$ cat config.mk
export PLATFORM = ihp-sg13g2
export DESIGN_NAME = softmax_normalizer
export DESIGN_NICKNAME = d
export VERILOG_FILES = /design/src/rtl/softmax_normalizer.sv
export SDC_FILE = /design/constraint.sdc
export NUM_CORES = 1
export LEC_CHECK = 0
export BUFFER_PORTS_ARGS = -buffer_cell sg13g2_buf_2
export CORE_UTILIZATION = 55
export CTS_CLUSTER_DIAMETER = 100
export DETAILED_ROUTE_END_ITERATION = 12
export PLACE_DENSITY = 0.84
export SYNTH_ARGS = -nofsm -noshare
export SYNTH_HDL_FRONTEND = slang
export SYNTH_SLANG_ARGS = --single-unit
$ cat constraint.sdc
create_clock -name clk -period 1.9 [get_ports clk]
set_clock_uncertainty 0.05 [all_clocks]
set_input_delay 0.285 -clock clk [delete_from_list [all_inputs] [get_ports clk]]
set_output_delay 0.285 -clock clk [all_outputs]
set_load 0.02 [all_outputs]
$ cat src/rtl/softmax_normalizer.sv
// Normalises a frame of N pseudo-exponential values into FRAC-bit probabilities.
// Elements are buffered and summed, then each is divided by the sum with a serial restoring divider.
module softmax_normalizer #(
    parameter int N    = 4,
    parameter int FRAC = 8
) (
    input  logic            clk,
    input  logic            rst_n,
    input  logic            in_valid,
    output logic            in_ready,
    input  logic [2:0]      mant_in,
    input  logic [2:0]      exp_in,
    output logic            out_valid,
    input  logic            out_ready,
    output logic [FRAC-1:0] prob_out,
    output logic [2:0]      idx_out,
    output logic            out_last,
    output logic [1:0]      state_dbg
);

    // Handshake: a transfer happens on a rising edge only when valid and ready
    // are both 1; valid/payload are held by the source until that edge, and
    // ready never depends combinationally on valid.

    localparam int SW = 11 + $clog2(N);
    localparam int BW = $clog2(FRAC + 1);

    localparam logic [1:0] S_LOAD = 2'd0;
    localparam logic [1:0] S_DIV  = 2'd1;
    localparam logic [1:0] S_OUT  = 2'd2;

    localparam logic [2:0]    LAST_IDX = 3'(N - 1);
    localparam logic [3:0]    LAST_CNT = 4'(N - 1);
    localparam logic [BW-1:0] LAST_BIT = BW'(FRAC - 1);

    logic [1:0]      state_q, state_d;
    logic [3:0]      cnt_q, cnt_d;
    logic [2:0]      idx_q, idx_d;
    logic [SW-1:0]   sum_q, sum_d;
    logic [SW-1:0]   rem_q, rem_d;
    logic [FRAC-1:0] quo_q, quo_d;
    logic [BW-1:0]   bit_q, bit_d;
    logic [FRAC-1:0] prob_q, prob_d;
    logic [10:0]     buf_q [8];
    logic [10:0]     buf_d [8];

    logic [10:0]     v_in;
    logic [SW:0]     rem_shift;
    logic [SW-1:0]   rem_diff;
    logic            q_bit;
    logic [FRAC-1:0] quo_next;

    always_comb begin
        v_in = {7'd0, 1'b1, mant_in} << exp_in;

        // The partial remainder is always below SUM, so the shifted value fits
        // in SW+1 bits and the difference, when taken, fits back into SW bits.
        rem_shift = {rem_q, 1'b0};
        q_bit     = rem_shift >= {1'b0, sum_q};
        rem_diff  = rem_shift[SW-1:0] - sum_q;
        quo_next  = (quo_q << 1) | {{(FRAC-1){1'b0}}, q_bit};

        state_d = state_q;
        cnt_d   = cnt_q;
        idx_d   = idx_q;
        sum_d   = sum_q;
        rem_d   = rem_q;
        quo_d   = quo_q;
        bit_d   = bit_q;
        prob_d  = prob_q;
        buf_d   = buf_q;

        case (state_q)
            S_LOAD: begin
                if (in_valid) begin
                    buf_d[cnt_q[2:0]] = v_in;
                    sum_d             = sum_q + SW'(v_in);
                    cnt_d             = cnt_q + 4'd1;
                    if (cnt_q == LAST_CNT) begin
                        // Slot 0 was written on an earlier edge because N >= 2.
                        state_d = S_DIV;
                        idx_d   = 3'd0;
                        bit_d   = '0;
                        quo_d   = '0;
                        rem_d   = SW'(buf_q[0]);
                    end
                end
            end
            S_DIV: begin
                rem_d = q_bit ? rem_diff : rem_shift[SW-1:0];
                quo_d = quo_next;
                bit_d = bit_q + BW'(1);
                if (bit_q == LAST_BIT) begin
                    state_d = S_OUT;
                    prob_d  = quo_next;
                end
            end
            S_OUT: begin
                if (out_ready) begin
                    if (idx_q == LAST_IDX) begin
                        state_d = S_LOAD;
                        sum_d   = '0;
                        cnt_d   = 4'd0;
                        idx_d   = 3'd0;
                    end else begin
                        state_d = S_DIV;
                        idx_d   = idx_q + 3'd1;
                        bit_d   = '0;
                        quo_d   = '0;
                        rem_d   = SW'(buf_q[idx_q + 3'd1]);
                    end
                end
            end
            default: begin
                state_d = S_LOAD;
            end
        endcase
    end

    always_ff @(posedge clk or negedge rst_n) begin
        if (!rst_n) begin
            state_q <= S_LOAD;
            cnt_q   <= 4'd0;
            idx_q   <= 3'd0;
            sum_q   <= '0;
            rem_q   <= '0;
            quo_q   <= '0;
            bit_q   <= '0;
            prob_q  <= '0;
        end else begin
            state_q <= state_d;
            cnt_q   <= cnt_d;
            idx_q   <= idx_d;
            sum_q   <= sum_d;
            rem_q   <= rem_d;
            quo_q   <= quo_d;
            bit_q   <= bit_d;
            prob_q  <= prob_d;
        end
    end

    // The buffer is never read before the current frame rewrites it, so it needs no reset.
    always_ff @(posedge clk) begin
        buf_q <= buf_d;
    end

    assign in_ready  = (state_q == S_LOAD);
    assign out_valid = (state_q == S_OUT);
    assign prob_out  = prob_q;
    assign idx_out   = idx_q;
    assign out_last  = (state_q == S_OUT) && (idx_q == LAST_IDX);
    assign state_dbg = state_q;

endmodule

==> metrics.yaml, run 1 <==
rsz0062_at_grt: "true"
synth-seq-area-share_pct: 47.1
worstHoldPathType: "in -> async"
whs_ns: 0.115
synth_area_leaders: "dfrbpq_1 (47%), o21ai_1 (9.2%), nand2_1 (7.3%)"
vdd_ir_drop_max_mv: 14.4
viasPerCell: 6.09
io_pins: 26
place.gp.congestion: 0.477
multi_input_area_um2: 6800
drc: 0
clk_transition_reported_paths_ns: 0.03
grt_pass1_wl_um: 44200
wirelength_um: 28600
yosys.area.top_type: "dfrbpq_1"
p_clk_share_pct: 27.2
cts_buffers: 49
seqPwrFrac_pct: 46.6
intPower_uw: 9730
drive_gt1_share_pct: 13.0
setup-violations-final: 19
die_y_um: 199
slew_headroom_pct: 78.0
synth_area_um2: 14800
synth_comb_area_leader: "simple AND/OR/NAND/NOR gates"
regArea_um2: 6960
ys_ff_latch: 142
vias: 7136
slowest_stage: "or4_1"
dieArea_um2: 39500
startpoint_type: "flop"
cts_tree: "done"
ys_types: 40
timing.fmax_ghz: 0.505
tap_cells: 0
antenna_found_initial: 0
violations: "max-fanout violations, negative setup slack"
path_cells: "inv_4 -> a221oi_1 -> o21ai_1 -> a221oi_1 -> or3_2 -> a21oi_2 -> or4_1 -> o21ai_1 -> buf_2 -> buf_8 -> nand2_2 -> xor2_1 -> o21ai_1"
tightestPinTransition_ns: 0.552
cts.path.max_buffers: 3
core_um2: 25900
row_count: 42
syn_inst: 909
final_cells: 1171
path_common_cell: "o21ai_1"
clk_latency_ns: 0.37
crit_type: "reg -> reg"
synth.avg_cell_area_um2: 16.2
cts.sinks: 142
grt.overflow.total: 0
fill_cells: 1166
io_buffers: 25
finalCriticalPeriod_ns: 1.98
synth-simple-area-share_pct: 18.4
timing.final.ws_setup_ns: -0.0820
drv_slew: 0
start_util_pct: 57.0
drv_fanout: 1
postRouteAntennaNets: 0
crit_arrival_ns: 2.17
path_buf_inv: 3
netSwitchingPower_uw: 3500
final_nets: 1169
diodes: 0
finalCritPeriodShare_pct: 104
critPathCaptureType: "flop"
cap_violations: 0
synth_flop_cell: "dfrbpq_1"
leakage_uw: 0.632
ys_warn_count: 1
synth_xor_area_share_pct: 3.25
power_density_nw_per_um2: 741
first_pass_iters: 4
comb_power_share_pct: 26.1
grt_pass1_vias: 6882
root_buffer: "buf_8"
yosysTopAreaCellShare_pct: 47.1
cts_htree_levels: 5
switching_share_pct: 26.5
dp_hpwl_um: 20800
critPathMaxStageDelay_ns: 0.22
placed_cells: 1088
synth_compound_area_share_pct: 17.1
place_worst_setup_slack_ns: -0.178
crit_family: "compound AO/OA/AOI/OAI gates"
finalHoldViolCount: 0
synthMuxAreaShare_pct: 6.49
area_growth_pct: 21.1
drtIter0Drc: 454
status: "finished with violations"
worstPathRequired_ns: 2.08
wire_per_inst_um: 24.4
path_max_fanout: 6
die_w_um: 199
grt_start_max_net_pins: 17
grt_use_total_pct: 9.53
final_util_pct: 69.0
-- layer usage --
metal	GRT usage (%)	wire, um	vias to the layer above
Metal1	-	-	3681
Metal2	23.7	15100	3233
Metal3	15.0	12100	213
Metal4	0.426	1400	9
Metal5	0	18	-
-- timing repair --
action,CTS,global route
pin swaps,9,34
gates resized for setup,13,27
setup buffers,8,13
hold buffers,0,0
endpoints found under the setup margin,13,38
cloned,0,0
-- power by group through the flow --
stage                     Combinational [uW]  Clock [uW]  Sequential (uW)
after floorplan                         2590           0             5950
after global placement                  3030           0             6140
after detailed placement                3170           0             6170
after CTS                               3260        3630             6170
after global routing                    3790        3780             6260
final                                   3460        3600             6170
-- layout by cell type, fill, tap and decap left out, types with 13 or more instances in the layout --
master      n
a21oi_1    50
a22oi_1    29
o21ai_1   149
buf_1     146
nand2_1   142
nand3_1    15
and2_1     23
tiehi      88
nand2_2    13
dfrbpq_1  138
mux2_1     15
mux4_1     18
xnor2_1    24
inv_1      47
nor2_1     34
buf_8      39
nand2b_1   16
buf_16     16
buf_2      43
-- through the flow --
step,total power [uW],cell area (um2),setup TNS (ns)
5_1_grt,13800,17900,-3.51
3_3_place_gp,9170,16000,-0.697
2_1_floorplan,8550,15400,-0.0896
3_5_place_dp,9340,16000,-2.03
4_1_cts,13100,17600,-0.279
6_report,13200,17900,-1.01
-- area by class of cell --
| class | count | area share [%] |
|---|---|---|
| sequential | 142 | 39.0 |
| multi-input combinational | 641 | 38.0 |
| timing repair buffer | 201 | 9.39 |
| clock buffer | 49 | 8.42 |
| tie | 88 | 3.57 |
| inverter | 36 | 1.17 |
| clock inverter | 14 | 0.426 |
-- cells in the mapped netlist (16+ instances only) --
master and count:
o21ai_1 149, nand2_1 148, dfrbpq_1 142, buf_1 65
a21oi_1 54, nor2_1 36, inv_1 35, a22oi_1 29
and2_1 24, xnor2_1 24, mux4_1 18, nand2b_1 16
-- worst reg2reg max path, stage by stage, from the launching register on --
cell      delay [ns]
dfrbpq_2        0.20
inv_4           0.03
a221oi_1        0.16
o21ai_1         0.10
a221oi_1        0.19
or3_2           0.19
a21oi_2         0.08
or4_1           0.22
o21ai_1         0.14
buf_2           0.15
buf_8           0.09
nand2_2         0.04
xor2_1          0.11
o21ai_1         0.11
-- flip-flops by register name (all words and copies together) (netlist names) --
| name | cells |
|---|---|
| buf_q | 88 |
| rem_q | 13 |
| sum_q | 13 |
| prob_out | 8 |
| quo_q | 7 |
| bit_q | 4 |
| cnt_q | 4 |
| idx_out | 3 |
| state_dbg | 2 |
-- kinds of logic (layout without fill, tap and decap cells) --
kind of cell,count (synthesis),after routing
simple gates,316,316
flops,142,142
buf+inv,125,300
compound gates,259,259
mux,33,33
xor+xnor,33,33
other cells,1,88
-- worst paths after layout --
kind / from / end / slack (ns) / cells after the start
min reg2reg: buf_q[46]$_DFFE_PP_ / buf_q[46]$_DFFE_PP_ / 0.23 / 2
max reg2reg: rem_q[3]$_DFFE_PN0P_ / rem_q[8]$_DFFE_PN0P_ / -0.08 / 13
max in group asynchronous: rst_n / idx_out[2]$_DFFE_PN0P_ / 1.18 / 3
min: rst_n / rem_q[9]$_DFFE_PN0P_ / 0.12 / 1
max: rem_q[3]$_DFFE_PN0P_ / rem_q[8]$_DFFE_PN0P_ / -0.08 / 13
min in group clk: out_ready / idx_out[0]$_DFFE_PN0P_ / 0.14 / 3
No activity file was read; power rests on OpenSTA's default activity.
==> run 2: changes to the inputs <==
--- a/config.mk
+++ b/config.mk
@@ -5,11 +5,12 @@
 export SDC_FILE = /design/constraint.sdc
 export NUM_CORES = 1
 export LEC_CHECK = 0
+export ABC_AREA = 1
 export BUFFER_PORTS_ARGS = -buffer_cell sg13g2_buf_2
 export CORE_UTILIZATION = 55
 export CTS_CLUSTER_DIAMETER = 100
 export DETAILED_ROUTE_END_ITERATION = 12
-export PLACE_DENSITY = 0.84
+export PLACE_DENSITY = 0.82
 export SYNTH_ARGS = -nofsm -noshare
 export SYNTH_HDL_FRONTEND = slang
 export SYNTH_SLANG_ARGS = --single-unit
==> constraint.sdc (replaced) <==
create_clock -name clk -period 2.6 [get_ports clk]
set_clock_uncertainty 0.05 [all_clocks]
set_input_delay 0.39 -clock clk [delete_from_list [all_inputs] [get_ports clk]]
set_output_delay 0.39 -clock clk [all_outputs]
set_load 0.02 [all_outputs]
==> run 2 against run 1 <==
Net effect: the flow finishes with violations (max-fanout violations); die area decreased by 7.9%; critical path depth increased by 8; clock power decreased by 27%; cell count decreased by 13%; register-to-register slack improved by 0.57 ns; fmax decreased by 6.3%; flip-flop and latch count unchanged; routed wire length decreased by 11%; final area decreased by 12%; largest power group unchanged; highest routed layer unchanged.
==> metrics.yaml, run 2 <==
top_usage_layer: "Metal2"
path_cells: "inv_8 -> nor2_1 -> o21ai_1 -> nand2_1 -> nand2_1 -> nand2_1 -> nand2_1 -> nand2_1 -> nand3_1 -> nand3_1 -> nand3_1 -> nand3_1 -> nand2_1 -> nand3_1 -> nand2_1 -> nand3_1 -> nand2_2 -> buf_2 -> buf_1 -> nor2_1 -> o21ai_1"
synth-seq-area-share_pct: 52.1
drtIter0Drc: 557
row_count: 40
top_regs: "buf_q: 88 flops, rem_q: 13 flops, sum_q: 13 flops"
path_max_fanout: 8
layout_common_cells: "dfrbpq_1 (142), nor2_1 (105), nand2_1 (96)"
final_nets: 1019
diodes: 0
place_area_um2: 14200
crit_type: "reg -> reg"
clk_latency_ns: 0.37
fill_cells: 1066
io_pins: 26
yosysTopAreaCellShare_pct: 52.1
grtUsagemetal4_pct: 0.294
grt_use_total_pct: 9.69
yosys-top-cells-count: "dfrbpq_1 (142), nor2_1 (105), nand2_1 (96)"
synth_area_um2: 13300
critPathCaptureType: "flop"
cap_violations: 0
startpoint_type: "flop"
r2r-start: "sum_q[1]$_DFFE_PN0P_"
worstHoldPathType: "in -> async"
ys_warn_count: 1
use_metal3_pct: 14.7
grt_start_max_net_pins: 17
grt.overflow.total: 0
wire_per_inst_um: 24.8
grt_pass1_vias: 6297
slew_headroom_pct: 77.1
rsz0062_at_grt: "false"
synthMostInstantiatedCell: "dfrbpq_1"
tap_cells: 0
dieArea_um2: 36400
postCtsSetupRepairBufs: 0
drv_slew: 0
vdd_ir_drop_max_mv: 9.73
die_w_um: 191
slowest_stage: "dfrbpq_1"
io_buffers: 25
cts_htree_levels: 5
synth_flop_cell: "dfrbpq_1"
cts_buffers: 49
final_common_cell: "dfrbpq_1"
die_y_um: 191
largest_register: "buf_q"
whs_ns: 0.178
antenna_found_initial: 0
leakage_uw: 0.596
vias: 6298
final_util_pct: 67.3
yosys.area.top_type: "dfrbpq_1"
power_density_nw_per_um2: 634
core_um2: 23400
critPathLaunch: "sum_q[1]$_DFFE_PN0P_"
area_growth_pct: 18.3
postCtsHoldBufs: 0
regToRegSetupSlack_ns: 0.48
drv_fanout: 1
start_util_pct: 56.9
finalCritPeriodShare_pct: 81.4
crit_path_end: "rem_q[12]$_DFFE_PN0P_"
status: "finished with violations"
postRouteAntennaNets: 0
final_area_um2: 15800
ys_ff_latch: 142
worstPathRequired_ns: 2.79
reg2reg_depth: 21
use_metal2_pct: 24.9
viasPerCell: 6.17
synth_area_leaders: "dfrbpq_1 (52%), a21oi_1 (5.8%), nor2_1 (5.7%)"
cts_tree: "done"
critPathMaxStageDelay_ns: 0.21
wirelength_um: 25300
violations: "max-fanout violations"
place.gp.congestion: 0.443
tightestPinTransition_ns: 0.574
grt_pass1_wl_um: 40800
clk_transition_reported_paths_ns: 0.03
ys_types: 32
rr_endpoint: "rem_q[12]$_DFFE_PN0P_"
syn_inst: 825
dp_hpwl_um: 18800
cts.sinks: 142
cts.path.max_buffers: 3
power.total_uw: 10000
setup-violations-final: 0
path_common_cell: "nand2_1"
timing.fmax_ghz: 0.473
drive_gt1_share_pct: 9.89
largest_reg_flops: 88
finalCriticalPeriod_ns: 2.12
finalHoldViolCount: 0
cts_resized: 0
root_buffer: "buf_8"
synth.avg_cell_area_um2: 16.2
setup_tns_ns: 0
crit_arrival_ns: 2.30
drc: 0
first_pass_iters: 5
==> run 2: area by class of cell <==
cell class,count,area [um2],area share [%]
flip-flops and latches,142,6960,44.1
multi-input cells,565,5460,34.6
clock buffers,49,1500,9.53
repair buffers,92,720,4.56
tie cells,88,639,4.05
inverters,71,419,2.66
clock inverters,14,76.2,0.483
==> run 2: how the worst min path moves through the flow <==
stage / startpoint / endpoint / slack, ns / depth (start not counted)
3_3_place_gp: quo_q[1]$_DFFE_PN0P_ / quo_q[1]$_DFFE_PN0P_ / 0.23 / 2
5_1_grt: rst_n / sum_q[11]$_DFFE_PN0P_ / 0.14 / 1
6_report: rst_n / sum_q[11]$_DFFE_PN0P_ / 0.18 / 1
4_1_cts: rst_n / sum_q[11]$_DFFE_PN0P_ / 0.16 / 1
3_5_place_dp: cnt_q[3]$_DFFE_PN0P_ / cnt_q[3]$_DFFE_PN0P_ / 0.23 / 2
2_1_floorplan: cnt_q[3]$_DFFE_PN0P_ / cnt_q[3]$_DFFE_PN0P_ / 0.21 / 2
==> run 2: cell families (layout without fill, tap and decap cells) <==
kind of cell	count (synthesis)	after routing	synth area share (%)
other	1	88	0.0544
AND/OR/NAND/NOR	312	312	18.9
AO/OA/AOI/OAI	190	190	14.1
XOR/XNOR	21	21	2.29
flip-flops	142	142	52.1
multiplexers	42	42	5.71
buffers and inverters	117	226	6.84
==> run 2: power by group <==
part           internal [uW]  total [uW]  switching (uW)
Clock                   1840        2620             785
Sequential              4350        4780             424
Combinational           1040        2600            1570
==> run 2: metrics by stage <==
stage | setup WS, ns | instances
finish | 0.484 | 1021
global route | 0.211 | 1021
CTS | 0.510 | 1021
detailed placement | 0.326 | 958
global placement | 0.404 | 958
floorplan | 0.582 | 912
==> run 2: layer usage <==
metal	part of all wire, %	wire length (um)
Metal5	0.43	108
Metal4	6.6	1670
Metal3	41	10500
Metal2	52	13100
==> run 2: critical path, delay by kind of cell (launching register included) <==
family / cells / cell delay, ns
AO/OA/AOI/OAI: 2 / 0.23
AND/OR/NAND/NOR: 16 / 1.17
flip-flops: 1 / 0.21
buffers and inverters: 3 / 0.32
